===== src/rtl/prescale_pkg.sv =====
`default_nettype none
// +--------------------------------------------------------------------+
// | prescale_pkg : shared state type and defaults for prescale_detect  |
// | Rev 1.0                                                            |
// +--------------------------------------------------------------------+
package prescale_pkg;

  typedef enum logic [1:0] {
    ST_IDLE    = 2'd0,
    ST_MEASURE = 2'd1,
    ST_LOCKED  = 2'd2
  } state_e;

  localparam int unsigned LOCK_CNT_DEFAULT = 2;

endpackage
`default_nettype wire


===== src/rtl/prescale_detect_if.sv =====
`default_nettype none
// +--------------------------------------------------------------------+
// | prescale_detect_if : measured clock, restart and decode results    |
// | Rev 1.0                                                            |
// +--------------------------------------------------------------------+
interface prescale_detect_if #(
  parameter int N = 3
);
  logic         div_in;
  logic         clear;
  logic [N-1:0] prescale_out;
  logic         valid;
  logic         lock;
  logic         err;

  modport master (output div_in, clear, input prescale_out, valid, lock, err);
  modport slave  (input div_in, clear, output prescale_out, valid, lock, err);
endinterface
`default_nettype wire


===== src/rtl/prescale_detect_sync_edge.sv =====
`default_nettype none
// +--------------------------------------------------------------------+
// | sync_edge : optional 2-flop synchronizer + rising-edge pulse       |
// | Macro PRESCALE_DETECT_SYNC_EN inserts the synchronizer. Rev 1.0    |
// +--------------------------------------------------------------------+
module sync_edge (
  input  wire logic clk_in,
  input  wire logic rst_n,
  input  wire logic div_in,
  output logic      rise
);
  logic smp;
  logic prev_q, prev_d;

`ifdef PRESCALE_DETECT_SYNC_EN
  logic [1:0] sync_q, sync_d;

  always_comb begin
    sync_d = {sync_q[0], div_in};
  end

  always_ff @(posedge clk_in or negedge rst_n) begin
    if (!rst_n) begin
      sync_q <= 2'b00;
    end else begin
      sync_q <= sync_d;
    end
  end

  assign smp = sync_q[1];
`else
  assign smp = div_in;
`endif

  always_comb begin
    prev_d = smp;
  end

  always_ff @(posedge clk_in or negedge rst_n) begin
    if (!rst_n) begin
      prev_q <= 1'b0;
    end else begin
      prev_q <= prev_d;
    end
  end

  assign rise = smp & ~prev_q;

endmodule
`default_nettype wire


===== src/rtl/prescale_detect.sv =====
`default_nettype none
// +--------------------------------------------------------------------+
// | prescale_detect : measures a divided clock and decodes its index   |
// | Macro PRESCALE_DETECT_SYNC_EN selects the input sync. Rev 1.0      |
// +--------------------------------------------------------------------+
module prescale_detect
  import prescale_pkg::*;
#(
  parameter int N        = 3,
  parameter int LOCK_CNT = LOCK_CNT_DEFAULT
) (
  input wire logic          clk_in,
  input wire logic          rst_n,
  prescale_detect_if.slave  bus
);
  localparam int CW = 1 << N;
  localparam int SW = $clog2(LOCK_CNT + 1);
  localparam logic [CW-1:0] CNT_ONE    = {{(CW-1){1'b0}}, 1'b1};
  localparam logic [CW:0]   PER_ONE    = {{CW{1'b0}}, 1'b1};
  localparam logic [SW-1:0] STREAK_ONE = SW'(1);
  localparam logic [SW-1:0] STREAK_MAX = SW'(LOCK_CNT);

  state_e        state_q, state_d;
  logic [CW-1:0] per_cnt_q, per_cnt_d;
  logic [SW-1:0] streak_q, streak_d;
  logic [N-1:0]  prescale_q, prescale_d;
  logic          valid_q, valid_d;
  logic          err_q, err_d;
  logic          lock_q, lock_d;

  logic          rise;
  logic [CW:0]   period;
  logic          onehot;
  logic          dec_ok;
  logic [N-1:0]  dec_idx;
  logic [SW-1:0] streak_inc;

  sync_edge u_sync_edge (
    .clk_in (clk_in),
    .rst_n  (rst_n),
    .div_in (bus.div_in),
    .rise   (rise)
  );

  // per_cnt restarts at 0 on the edge cycle, so it lags the period by one
  assign period = {1'b0, per_cnt_q} + PER_ONE;
  assign onehot = ((period & (period - PER_ONE)) == '0);
  assign dec_ok = onehot && !period[0] && !period[CW];

  always_comb begin
    dec_idx = '0;
    for (int i = 1; i < CW; i++) begin
      if (period[i]) dec_idx = N'(i);
    end
  end

  assign streak_inc = (streak_q >= STREAK_MAX) ? streak_q : streak_q + STREAK_ONE;

  always_comb begin
    state_d    = state_q;
    per_cnt_d  = (&per_cnt_q) ? per_cnt_q : per_cnt_q + CNT_ONE;
    streak_d   = streak_q;
    prescale_d = prescale_q;
    valid_d    = 1'b0;
    err_d      = 1'b0;

    if (bus.clear) begin
      state_d    = ST_IDLE;
      per_cnt_d  = '0;
      streak_d   = '0;
      prescale_d = '0;
    end else begin
      case (state_q)
        ST_IDLE: begin
          per_cnt_d = '0;
          if (rise) state_d = ST_MEASURE;
        end
        ST_MEASURE, ST_LOCKED: begin
          // A saturated counter wins over a coincident edge
          if (&per_cnt_q) begin
            err_d     = 1'b1;
            state_d   = ST_IDLE;
            streak_d  = '0;
            per_cnt_d = '0;
          end else if (rise) begin
            per_cnt_d = '0;
            if (dec_ok) begin
              valid_d    = 1'b1;
              prescale_d = dec_idx;
              streak_d   = (dec_idx == prescale_q) ? streak_inc : STREAK_ONE;
              state_d    = (streak_d >= STREAK_MAX) ? ST_LOCKED : ST_MEASURE;
            end else begin
              err_d    = 1'b1;
              streak_d = '0;
              state_d  = ST_MEASURE;
            end
          end
        end
        default: begin
          state_d = ST_IDLE;
        end
      endcase
    end

    lock_d = (state_d == ST_LOCKED);
  end

  always_ff @(posedge clk_in or negedge rst_n) begin
    if (!rst_n) begin
      state_q    <= ST_IDLE;
      per_cnt_q  <= '0;
      streak_q   <= '0;
      prescale_q <= '0;
      valid_q    <= 1'b0;
      err_q      <= 1'b0;
      lock_q     <= 1'b0;
    end else begin
      state_q    <= state_d;
      per_cnt_q  <= per_cnt_d;
      streak_q   <= streak_d;
      prescale_q <= prescale_d;
      valid_q    <= valid_d;
      err_q      <= err_d;
      lock_q     <= lock_d;
    end
  end

  assign bus.prescale_out = prescale_q;
  assign bus.valid        = valid_q;
  assign bus.err          = err_q;
  assign bus.lock         = lock_q;

endmodule
`default_nettype wire


===== src/flat_wrapper.sv =====
// flat-port wrapper written by rule: the top's interface ports become plain ports
module prescale_detect_flat import prescale_pkg::*;
#(
  parameter int N        = 3,
  parameter int LOCK_CNT = LOCK_CNT_DEFAULT
)
  (clk_in, rst_n, bus_div_in, bus_clear, bus_prescale_out, bus_valid, bus_lock, bus_err);
  prescale_detect_if #(.N(N)) bus_i ();
  input wire logic clk_in;
  input wire logic rst_n;
  input wire logic [$bits(bus_i.div_in)-1:0] bus_div_in;
  input wire logic [$bits(bus_i.clear)-1:0] bus_clear;
  output wire logic [$bits(bus_i.prescale_out)-1:0] bus_prescale_out;
  output wire logic [$bits(bus_i.valid)-1:0] bus_valid;
  output wire logic [$bits(bus_i.lock)-1:0] bus_lock;
  output wire logic [$bits(bus_i.err)-1:0] bus_err;
  assign bus_i.div_in = bus_div_in;
  assign bus_i.clear = bus_clear;
  assign bus_prescale_out = bus_i.prescale_out;
  assign bus_valid = bus_i.valid;
  assign bus_lock = bus_i.lock;
  assign bus_err = bus_i.err;
  prescale_detect #(.N(N), .LOCK_CNT(LOCK_CNT)) u_core (.clk_in(clk_in), .rst_n(rst_n), .bus(bus_i));
endmodule

===== config.mk =====
export PLATFORM = ihp-sg13g2
export DESIGN_NAME = prescale_detect_flat
export DESIGN_NICKNAME = d
export VERILOG_FILES = /design/src/rtl/prescale_pkg.sv /design/src/rtl/prescale_detect_if.sv /design/src/rtl/prescale_detect_sync_edge.sv /design/src/rtl/prescale_detect.sv /design/src/flat_wrapper.sv
export SDC_FILE = /design/constraint.sdc
export NUM_CORES = 1
export LEC_CHECK = 0
export ABC_AREA = 1
export BUFFER_PORTS_ARGS = -buffer_cell sg13g2_buf_2
export CAP_MARGIN = 20
export CELL_PAD_IN_SITES_DETAIL_PLACEMENT = 1
export CELL_PAD_IN_SITES_GLOBAL_PLACEMENT = 2
export CORE_UTILIZATION = 41
export CTS_BUF_LIST = sg13g2_buf_2
export CTS_CLUSTER_SIZE = 4
export DETAILED_ROUTE_END_ITERATION = 12
export PLACE_DENSITY_LB_ADDON = 0.1
export SETUP_SLACK_MARGIN = 0.05
export SLEW_MARGIN = 20
export SYNTH_ARGS = -nofsm -noshare
export SYNTH_HDL_FRONTEND = slang
export SYNTH_HIERARCHICAL = 1
export SYNTH_SLANG_ARGS = --single-unit

===== constraint.sdc =====
create_clock -name clk_in -period 3.6 [get_ports clk_in]
set_input_delay 0.36 -clock clk_in [delete_from_list [all_inputs] [get_ports clk_in]]
set_output_delay 0.36 -clock clk_in [all_outputs]
set_load 0.03 [all_outputs]

Word-level counts from Yosys, hierarchy flattened
Index checks and enable logic that the tools add are counted.
{ "word_totals": {"register_bits": 19, "latchBits": 0, "mem_bits_rw": 0, "romBits": 0, "inputBits": 4, "wordCells": 77, "n_memories": 0} }
{ "op_classes": {"n_addsub": 4, "mul": 0, "n_div": 0, "order_cmp": 2, "eq_ne": 5, "shift": 0, "mux": 41, "bitwise": 3, "n_reduce_logical": 14} }
{ "ops": {"columns": ["operator", "n"], "rows": [
  ["two-way mux 3 bit", 11],
  ["two-way mux 8 bit", 4],
  ["two-way mux 2 bit", 13],
  ["one-hot mux 8 bit (2 select lines)", 1],
  ["two-way mux 1 bit", 11],
  ["adder 8 x 1 -> 9 bit (second input constant)", 1],
  ["AND 9 bit", 1],
  ["logical NOT 9 bit", 1],
  ["subtractor 9 x 1 -> 9 bit (second input constant)", 1],
  ["adder 8 x 1 -> 8 bit (second input constant)", 1],
  ["AND reduction 8 bit", 1],
  ["nonzero test 2 bit", 3],
  ["equality test 2 bit (second input constant)", 2],
  [">= comparator 2 bit (second input constant)", 2],
  ["one-hot mux 2 bit (2 select lines)", 1],
  ["AND reduction 4 bit", 1],
  ["equality test 3 bit", 1],
  ["nonzero test 3 bit", 1],
  ["adder 2 x 1 -> 2 bit (second input constant)", 1],
  ["equality test 2 x 1 -> 1 bit (second input constant)", 1],
  ["logical AND 1 bit", 2],
  ["logical NOT 1 bit", 2],
  ["logical NOT 2 bit", 1],
  ["!= test 2 bit (second input constant)", 1],
  ["4 further kinds", 4]
]} }

Longest topological paths before layout
Gate-level depths: netlist (run 1).
{ "depth": {"ltp_word": 18, "depth_mapped": 17, "mapped_depth_nobuf": 17} }

Modules after synthesis
Netlist (run 1), hierarchy kept.
{ "by_module_without_submodules": {"columns": ["mod", "n_inst", "cells_per_inst", "area_each_um2"], "rows": [
  ["prescale_detect", 1, 129, 1743.6],
  ["sync_edge", 1, 3, 67.1]
]} }

Least setup slack after synthesis (run 1)
OpenSTA, ideal clock, no wires.
{ "synth_path": {"path_kind": "flip-flop to flip-flop", "from": "register u_core.per_cnt_q[0]", "to": "register u_core.state_q[0]", "arrival_ps": 1243, "t_required_ps": 3481, "setup_slack_ps": 2238, "path_stages_with_launch": 15, "path_buffers": 1, "period_less_slack_ps": 1362, "cell_sequence": "dfrbpq_1 -> nand3_1 -> nor3_2 -> nand4_1 -> buf_4 -> nand2_2 -> nand3_1 -> nand2_1 -> nand2_2 -> nor2_2 -> nand3_1 -> nand2_1 -> nand2_1 -> nand2_1 -> nand2_1"} }
{ "synth_via": {"elab_chain_cells": 17, "elab_cells_between_ends": 25, "cone_classes": "add/sub: 2; order compare: 1; eq/ne: 1; mux: 14; bitwise: 1; reduce/logical: 6"} }
{ "synth_rtl": {"columns": ["element", "line", "text"], "rows": [
  ["from (decl)", "prescale_detect.sv:24", "logic [CW-1:0] per_cnt_q, per_cnt_d;"],
  ["from (signal assigned)", "prescale_detect.sv:119", "per_cnt_q <= per_cnt_d;"],
  ["adder 8 x 1 -> 9 bit", "prescale_detect.sv:46", "assign period = {1'b0, per_cnt_q} + PER_ONE;"],
  ["two-way mux 1 bit", "prescale_detect.sv:53", "if (period[i]) dec_idx = N'(i);"],
  ["two-way mux 3 bit (6 in series)", "prescale_detect.sv:53", null],
  ["equality test 3 bit", "prescale_detect.sv:90", "streak_d = (dec_idx == prescale_q) ? streak_inc : STREAK_ONE;"],
  ["two-way mux 2 bit", "prescale_detect.sv:90", null],
  [">= comparator 2 bit", "prescale_detect.sv:91", "state_d = (streak_d >= STREAK_MAX) ? ST_LOCKED : ST_MEASURE;"],
  ["two-way mux 2 bit", "prescale_detect.sv:91", null],
  ["two-way mux 2 bit", "prescale_detect.sv:87", "if (dec_ok) begin"],
  ["two-way mux 2 bit", "prescale_detect.sv:85", "end else if (rise) begin"],
  ["two-way mux 2 bit *", "prescale_detect.sv:80", "if (&per_cnt_q) begin"],
  ["one-hot mux 2 bit (2 select lines) *", "prescale_detect.sv:73", "case (state_q)"],
  ["two-way mux 2 bit *", "prescale_detect.sv:67", "if (bus.clear) begin"],
  ["named net u_core.state_d[0]", "prescale_detect.sv:23", "state_e state_q, state_d;"],
  ["to (signal assigned)", "prescale_detect.sv:118", "state_q <= state_d;"],
  ["to (decl)", "prescale_detect.sv:23", null]
]} }
Mark *: on every way through the listed nets, which the timed path passes. The rest lies on a longest branch.
A chain may end at the register's enable or synchronous reset.

Worst setup path after layout (run 1)
Ends and elaborated chain as after synthesis.

==> reports/qor.yml, run 1 <==
status:
  outcome: "finished clean"
worst_setup_path:
  cp-endpoint: "u_core/state_q[0]"
  r2r_slack_ns: 1.78
  cp-startpoint: "u_core/per_cnt_q[0]"
  startpoint_type: "flop"
  timing.rr.end: "u_core/state_q[0]"
  r2r_start: "u_core/per_cnt_q[0]"
  reg2reg_depth: 13
  worstPathRequired_ns: 3.69
  cp_data_arrival_time_ns: 1.91
  critical_path_class: "reg -> reg"
  crit_path_end_kind: "flop"
  worst-path-max-fanout: 8
cts:
  cts_buffers: 5
  clock_sinks: 18
  cts_root_buf: "buf_2"
  cts_setup_buffers: 0
  ctsHoldBuffers: 0
  clock_path_buffers: 2
  clock_latency_ns: 0.20
  post_cts_resized: 0
  clk_pin_slew_ns: 0.06
  cts_tree: "built"
  htree_levels: 2
timing:
  relSlewSlack_pct: 83.14
  setup_viol: 0
  finalCriticalPeriod_ns: 1.821
  rsz0062_at_grt: "false"
  setup_tns_ns: 0
  hold_viol: 0
  worst_slew_pin_slew_ns: 0.4227
  drv_fanout: 0
  fin_ws_ns: 1.779
  fin_crit_sh_pct: 50.58
  fin_skew_ns: 0.01030
  max_clock_freq_ghz: 0.5491
  drv_slew: 0
yosys:
  yosysWarningCount: 5
  ys_seq_area_share_pct: 48.70
  ys_top_cells_by_area: "dfrbpq_1 49%, nand2_1 14%, nand3_1 6.5%"
  syn-instance-count: 132
  synth_largest_area_cell: "dfrbpq_1"
  synth_top_area_share_pct: 48.70
  ys_types: 20
  synth_flop_cell: "dfrbpq_1"
  syn-num-nets: 136
  synth.most_common_cell: "nand2_1"
  syn_area_um2: 1811
  ys_ff_latch: 18
  synth_common_cells: "35 x nand2_1, 19 x inv_1, 18 x dfrbpq_1, 13 x nand3_1, 11 x a21oi_1"
  syn_avg_cell_area_um2: 13.72
placement:
  hpwl_um: 2378
  dp.cells: 142
  place.gp.congestion: 0.4562
  port_buffers: 9
  dp_slack_ns: 1.802
pwr:
  p_leak_nw: 132.1
  clkPwrFrac_pct: 20.8
  p_sw_mw: 0.05588
  p_seq_share_pct: 75.4
  p_sw_share_pct: 15.52
  p_comb_share_pct: 3.8
  internal-power_mw: 0.3040
  ir_drop_mv: 1.109
  power.density_nw_per_um2: 184.7
die:
  coreArea_um2: 4226
  die_h_um: 101.5
  taps: 0
  start_util_pct: 42.85
  row_count: 17
  ios: 10
  die_w_um: 101.5
  dieArea_um2: 10290
global_routing:
  first_global_vias: 954
  grt_usage_pct: 4.889
  grt_pass1_wl_um: 5544
  grt_max_degree: 9
  overflow: 0
  antenna_found_initial: 0
run:
  maxCapViolations: 0
final_layout:
  num-fill-cells: 324
  finalNonFillerCells: 149
  diodes: 0
  syn_to_final_growth_pct: 7.615
  final_layout_size_suffix_gt1_share_pct: 14.09
  final_nets: 153
detailed_routing:
  routed_wl_um: 3186
  drc: 0
  vias: 922
  routed_via_density: 6.188
  dr.first_iter.drc_count: 27
  routedWlPerCell_um: 21.38
  ant_nets: 0
  first_pass_iters: 4
worst_hold_path:
  hp-class: "in -> reg"
flip-flops by register name (all words and copies together) (netlist names):
name,count
u_core/bus.lock,1
u_core/state_q,1
u_core/u_sync_edge/prev_q,1
u_core/streak_q,2
u_core/bus.prescale_out,3
u_core/bus.valid,1
u_core/per_cnt_q,8
u_core/bus.err,1
power groups by stage:
stage | Clock (mW) | Combinational [mW] | Sequential, mW
2_1_floorplan | 0 | 0.00686 | 0.276
3_3_place_gp | 0 | 0.0135 | 0.276
3_5_place_dp | 0 | 0.0137 | 0.276
4_1_cts | 0.0776 | 0.0138 | 0.271
5_1_grt | 0.0863 | 0.0157 | 0.271
6_report | 0.0748 | 0.0136 | 0.272
routing by layer:
layer   part of all wire [%]  vias to the layer above  routed length, um  GRT usage, %
Metal5                     0                        -                  0             0
Metal4                   1.1                        0                 36       0.09394
Metal3                    45                       10               1438         7.536
Metal2                    54                      442               1711         12.64
Metal1                     -                      470                  -             -
metrics by stage:
stage / instance area [um^2] / utilization (%) / total power [mW] / hold WS, ns
after floorplan: 1811 / - / 0.2832 / 0.2756
after global placement: 1892 / 44.78 / 0.2895 / 0.2911
after detailed placement: 1892 / 44.78 / 0.2898 / 0.2963
after CTS: 1949 / 46.11 / 0.3628 / 0.2541
after global routing: 1949 / 46.11 / 0.3729 / 0.2343
final: 1949 / 46.11 / 0.3600 / 0.2621
cell type report:
class                   count  area, um^2  share of cell area [%]
clock buffers               5       45.36                   2.328
clock inverters             2       10.89                  0.5587
inverters                  20       110.7                   5.680
multi-input cells          93       803.8                   41.25
flip-flops and latches     18       881.8                   45.25
repair buffers             11       96.16                   4.935
layout by cell type (no fill, tap or decap), types with 2 or more instances in the layout:
master | synthesis | routed
nand2_2 | 3 | 3
nand4_1 | 3 | 3
nor2_2 | 2 | 2
buf_2 | 0 | 14
nor2_1 | 5 | 5
nor3_1 | 2 | 2
inv_1 | 19 | 21
nand2b_1 | 3 | 3
nand3_1 | 13 | 13
o21ai_1 | 9 | 9
a21oi_1 | 11 | 11
dfrbpq_1 | 18 | 18
buf_1 | 0 | 2
nand2_1 | 35 | 35
and2_1 | 2 | 2
kinds of logic after synthesis:
| family | Yosys count | share of synthesized area, % |
|---|---|---|
| AOI/OAI and AO/OA | 20 | 10.02 |
| xor gates and xnor gates | 2 | 1.603 |
| buffers and inverters | 21 | 6.914 |
| DFF | 18 | 48.70 |
| and+or+nand+nor | 71 | 32.77 |
critical path, cell delays in order (launching register included):
cell	delay, ns
dfrbpq_1	0.23
nand3_1	0.18
nor3_2	0.12
nand4_1	0.38
nand2_2	0.15
nand3_1	0.13
nand2_1	0.07
nand2_2	0.06
nor2_2	0.07
nand3_1	0.14
nand2_1	0.06
nand2_1	0.05
nand2_1	0.04
nand2_1	0.04
how the worst min path moves through the flow:
stage	start	to	slack (ns)	depth (start not counted)
finish	bus_div_in	u_core/u_sync_edge/prev_q	0.26	1
global route	bus_div_in	u_core/u_sync_edge/prev_q	0.23	1
CTS	bus_div_in	u_core/u_sync_edge/prev_q	0.25	1
detailed placement	u_core/streak_q[1]	u_core/streak_q[1]	0.30	2
global placement	u_core/streak_q[0]	u_core/streak_q[0]	0.29	2
floorplan	u_core/streak_q[1]	u_core/streak_q[1]	0.28	2
Power figures use the tool's default switching activity.
==> run 2, diff against run 1 <==
--- a/config.mk
+++ b/config.mk
@@ -10,7 +10,7 @@
 export CAP_MARGIN = 20
 export CELL_PAD_IN_SITES_DETAIL_PLACEMENT = 1
 export CELL_PAD_IN_SITES_GLOBAL_PLACEMENT = 2
-export CORE_UTILIZATION = 41
+export CORE_UTILIZATION = 38
 export CTS_BUF_LIST = sg13g2_buf_2
 export CTS_CLUSTER_SIZE = 4
 export DETAILED_ROUTE_END_ITERATION = 12
==> constraint.sdc (replaced) <==
create_clock -name clk_in -period 1.71 [get_ports clk_in]
set_input_delay 0.171 -clock clk_in [delete_from_list [all_inputs] [get_ports clk_in]]
set_output_delay 0.171 -clock clk_in [all_outputs]
set_load 0.03 [all_outputs]
==> reports/qor.yml, run 2 (synthesis results as in run 1) <==
die:
  die_h_um: 104.0
  row_count: 17
  start_util_pct: 41.05
  coreArea_um2: 4411
  taps: 0
  die_w_um: 104.0
  dieArea_um2: 10820
  ios: 10
run:
  maxCapViolations: 0
timing:
  fin_hold_ws_ns: 0.07183
  max_clock_freq_ghz: 0.6331
  drv_slew: 0
  fin_ws_ns: 0.1305
  finalCriticalPeriod_ns: 1.580
  fin_skew_ns: 0.006556
  rsz0062_at_grt: "true"
  drv_fanout: 0
  worst_slew_pin_slew_ns: 0.2475
  fin_crit_sh_pct: 92.37
  relSlewSlack_pct: 90.13
  hold_viol: 0
  setup_viol: 0
final_layout:
  final_layout_size_suffix_gt1_share_pct: 19.14
  final_nets: 166
  fin_util_pct: 46.89
  layout_commonest_cell: "nand2_1"
  regMostFlops: "u_core/per_cnt_q"
  syn_to_final_growth_pct: 14.23
  final_cell_mix: "31 x nand2_1, 20 x inv_1, 15 x buf_2"
  diodes: 0
  largest_reg_flops: 8
pwr:
  ir_drop_mv: 1.921
  p_leak_nw: 137.0
  power.density_nw_per_um2: 370.7
worst_setup_path:
  path_common_cell: "nand2_1"
  cp-startpoint: "u_core/per_cnt_q[2]"
  worstPathRequired_ns: 1.80
  crit_family: "simple AND/OR/NAND/NOR gates"
  worst-path-max-fanout: 5
  timing.rr.end: "u_core/state_q[0]"
  path_cells: "nand3_1, nor3_2, nand3_1, nand2_1, nand2_2, buf_1, nand4_1, nand2_2, nor2_2, nand3_1, nand2_1, nand2_1, nand2_1, nand2_1"
  r2r_start: "u_core/per_cnt_q[2]"
  cp-endpoint: "u_core/state_q[0]"
  cp.depth: 14
  crit_path_end_kind: "flop"
  critical_path_class: "reg -> reg"
  cp_data_arrival_time_ns: 1.67
  r2r_slack_ns: 0.13
  slowest_delay_ns: 0.21
  crit_buf_inv: 1
  crit_slowest_cell: "dfrbpq_2"
  startpoint_type: "flop"
  reg2reg_depth: 14
cts:
  cts_root_buf: "buf_2"
  clk_pin_slew_ns: 0.06
  clock_path_buffers: 2
  ctsHoldBuffers: 0
  htree_levels: 2
  cts_tree: "built"
  clock_sinks: 18
  cts_buffers: 5
  clock_latency_ns: 0.20
placement:
  place.gp.congestion: 0.4558
  port_buffers: 9
  hpwl_um: 2749
  dp_slack_ns: 0.1016
detailed_routing:
  first_pass_iters: 4
  ant_nets: 0
  routed_via_density: 5.858
  routedWlPerCell_um: 22.80
  dr.first_iter.drc_count: 29
  vias: 949
  drc: 0
  routed_wl_um: 3694
status:
  outcome: "finished clean"
global_routing:
  overflow: 0
  grt_usage_pct: 5.121
  first_global_vias: 986
  grt_max_degree: 9
  antenna_found_initial: 0
  grt_pass1_wl_um: 5990
worst_hold_path:
  hp-class: "in -> reg"
  min_from: "bus_div_in"
run 2: per-stage QoR:
stage	area [um^2]	total power, mW	setup TNS [ns]	instances
finish	2068	0.7667	0	162
global route	2068	0.7983	-0.08072	162
CTS	1956	0.7711	0	150
detailed placement	1900	0.6114	0	143
global placement	1900	0.6102	0	143
floorplan	1811	0.5961	0	132
run 2: worst reg2reg max path: stages (launching register included):
cell	delay, ns
dfrbpq_2	0.21
nand3_1	0.16
nor3_2	0.15
nand3_1	0.15
nand2_1	0.10
nand2_2	0.12
buf_1	0.10
nand4_1	0.05
nand2_2	0.06
nor2_2	0.06
nand3_1	0.13
nand2_1	0.06
nand2_1	0.06
nand2_1	0.04
nand2_1	0.04
run 2: layer usage:
metal | global-route usage (%) | wire (um) | up-vias
Metal4 | 0 | 75 | 0
Metal2 | 13.03 | 1990 | 437
Metal1 | - | - | 495
Metal3 | 8.078 | 1628 | 17
Metal5 | 0 | 0 | -
run 2: area by class of cell:
cell class | instances | area, um^2
repair buffers | 24 | 192.3
inverters | 20 | 112.5
fillers | 335 | 2342
multi-input cells | 93 | 818.3
flip-flops and latches | 18 | 889.1
clock inverters | 2 | 10.89
clock buffers | 5 | 45.36
run 2: where the power goes:
group | switching, mW | total (mW) | internal, mW
logic | 0.0220 | 0.0315 | 0.00951
registers | 0.00197 | 0.572 | 0.570
clock network | 0.102 | 0.164 | 0.0618
total | 0.126 | 0.767 | 0.641
run 2: how the worst min path moves through the flow:
stage | endpoint | cells past startpoint | slack (ns)
final | u_core/u_sync_edge/prev_q | 1 | 0.07
after global routing | u_core/u_sync_edge/prev_q | 1 | 0.04
after CTS | u_core/u_sync_edge/prev_q | 1 | 0.06
after detailed placement | u_core/u_sync_edge/prev_q | 1 | 0.27
after global placement | u_core/u_sync_edge/prev_q | 1 | 0.27
after floorplan | u_core/u_sync_edge/prev_q | 0 | 0.20
run 2: repair_timing:
item                                    CTS  global route
endpoints found under the hold margin     0             0
gates resized for setup                   0            10
endpoints found under the setup margin    0            15
setup buffers                             0            12
==> run 3, diff against run 2 <==
--- a/config.mk
+++ b/config.mk
@@ -15,6 +15,7 @@
 export CTS_CLUSTER_SIZE = 4
 export DETAILED_ROUTE_END_ITERATION = 12
 export PLACE_DENSITY_LB_ADDON = 0.1
+export REMOVE_ABC_BUFFERS = 1
 export SETUP_SLACK_MARGIN = 0.05
 export SLEW_MARGIN = 20
 export SYNTH_ARGS = -nofsm -noshare
==> constraint.sdc (replaced) <==
create_clock -name clk_in -period 1.55 [get_ports clk_in]
set_input_delay 0.155 -clock clk_in [delete_from_list [all_inputs] [get_ports clk_in]]
set_output_delay 0.155 -clock clk_in [all_outputs]
set_load 0.03 [all_outputs]
==> reports/qor.yml, run 3 (synthesis results as in run 1) <==
final_layout:
  diodes: 0
  final_nets: 175
  design_area_um2: 2188
  final_cell_mix: "25 x nand2_1, 21 x buf_1, 16 x buf_2, 16 x inv_1, 14 x dfrbpq_1"
  largest_reg_flops: 8
  layout_commonest_cell: "nand2_1"
  fin_util_pct: 49.61
  final_layout_size_suffix_gt1_share_pct: 26.90
  syn_to_final_growth_pct: 20.84
  regMostFlops: "u_core/per_cnt_q"
pwr:
  p_leak_nw: 126.2
  p_seq_share_pct: 75.1
  power_mw: 0.8403
  ir_drop_mv: 4.920
  power.density_nw_per_um2: 384.0
  internal-power_mw: 0.7089
  p_sw_share_pct: 15.62
  p_sw_mw: 0.1312
  clkPwrFrac_pct: 20.3
  p_comb_share_pct: 4.6
worst_setup_path:
  startpoint_type: "flop"
  r2r_slack_ns: -0.05
  crit_buf_inv: 1
  worstPathRequired_ns: 1.63
  critical_path_class: "reg -> reg"
  path_cells: "nand3_1, nor3_2, nand3_1, nand2_2, nand2_2, buf_1, nand4_1, nand2_2, nor2_2, nand3_1, nand2_1, nand2_2, nand2_2, nand2_2"
  slowest_delay_ns: 0.22
  crit_path_end_kind: "flop"
  cp_data_arrival_time_ns: 1.68
  crit_family: "simple AND/OR/NAND/NOR gates"
  worst-path-max-fanout: 5
  path_common_cell: "nand2_2"
  crit_slowest_cell: "nand3_1"
die:
  row_count: 17
  ios: 10
  coreArea_um2: 4411
  die_w_um: 104.0
  taps: 0
  die_h_um: 104.0
  start_util_pct: 41.05
  dieArea_um2: 10820
cts:
  clk_pin_slew_ns: 0.06
  htree_levels: 2
  cts_tree: "built"
  clock_latency_ns: 0.19
  cts_root_buf: "buf_2"
  clock_path_buffers: 2
  clock_sinks: 18
  cts_buffers: 5
run:
  maxCapViolations: 0
detailed_routing:
  drc: 0
  first_pass_iters: 4
  ant_nets: 0
  routedWlPerCell_um: 22.60
  routed_via_density: 5.871
  dr.first_iter.drc_count: 65
  vias: 1004
  routed_wl_um: 3865
timing:
  max_clock_freq_ghz: 0.6250
  fin_crit_sh_pct: 103.2
  fin_skew_ns: 0.002586
  hold_viol: 0
  relSlewSlack_pct: 91.74
  drv_slew: 0
  fin_hold_ws_ns: 0.06125
  setup_viol: 3
  fin_ws_ns: -0.05000
  drv_fanout: 0
  worst_slew_pin_slew_ns: 0.2072
  rsz0062_at_grt: "true"
  finalCriticalPeriod_ns: 1.600
placement:
  place.gp.congestion: 0.4547
  place_area_um2: 1929
  port_buffers: 9
  hpwl_um: 2580
global_routing:
  gr-max-usage-layer: "Metal2"
  first_global_vias: 992
  metal4_usage_pct: 0
  grt_use_metal2_pct: 13.03
  grt_max_degree: 9
  overflow: 0
  antenna_found_initial: 0
  grt_usage_pct: 4.995
  grt_pass1_wl_um: 5860
  use_metal3_pct: 7.641
status:
  outcome: "finished, violations left"
  violations: "negative setup slack"
worst_hold_path:
  hp-class: "in -> reg"
[run 3: cell count changes in the layout (fill, tap and decap cells not counted)]
cell / previous run / this run
nor3_2: 1 / 2
a21oi_2: 0 / 1
nor2_2: 2 / 3
buf_4: 0 / 1
inv_2: 2 / 6
nand2_2: 7 / 13
inv_1: 20 / 16
nor2_1: 5 / 4
a21oi_1: 11 / 10
buf_2: 15 / 16
nor3_1: 2 / 1
buf_1: 14 / 21
nand2_1: 31 / 25
[run 3: worst paths after layout]
path                                     startpoint                         to  cells after the start
worst min register to register  u_core/per_cnt_q[0]        u_core/per_cnt_q[0]                      1
min in group asynchronous                     rst_n             u_core/bus.err                      1
worst max register to register  u_core/per_cnt_q[1]          u_core/state_q[0]                     14
worst max-delay path            u_core/per_cnt_q[1]          u_core/state_q[0]                     14
max in group asynchronous                     rst_n        u_core/per_cnt_q[5]                      2
worst min-delay path                     bus_div_in  u_core/u_sync_edge/prev_q                      1
[run 3: routing by layer]
metal	share of wire, %	vias up	routed length (um)
Metal4	1.9	0	75
Metal5	0	-	0
Metal2	56	469	2171
Metal3	42	20	1617
Metal1	-	515	-
[run 3: metrics by stage]
stage          setup TNS (ns)  setup WS [ns]  cells
4_1_cts                     0        0.05366    158
3_5_place_dp         -0.05269       -0.04632    147
5_1_grt               -0.4456        -0.1643    171
2_1_floorplan               0        0.02512    131
6_report              -0.1044       -0.05000    171
3_3_place_gp        -0.003971      -0.003971    147
[run 3: final cells by class]
type	instances	area (um^2)
clock buffer	5	45.36
clock inverter	2	10.89
fill	344	2223
multi-input combinational	93	856.4
inverter	20	119.8
timing repair buffer	33	266.7
sequential	18	889.1
[run 3: timing repair]
item                                   4_1_cts  5_1_grt
hold buffers                                 0        0
setup endpoints to repair                    4       14
setup buffers                                4       13
pin swaps                                    0       15
endpoints found under the hold margin        0        0
resized for setup                            7       18
[run 3: power by group through the flow]
| stage | registers, mW | logic (mW) | clock network, mW |
|---|---|---|---|
| finish | 0.631 | 0.0382 | 0.171 |
| global route | 0.630 | 0.0437 | 0.193 |
| CTS | 0.631 | 0.0337 | 0.175 |
| detailed placement | 0.641 | 0.0326 | 0 |
| global placement | 0.641 | 0.0323 | 0 |
| floorplan | 0.642 | 0.0159 | 0 |
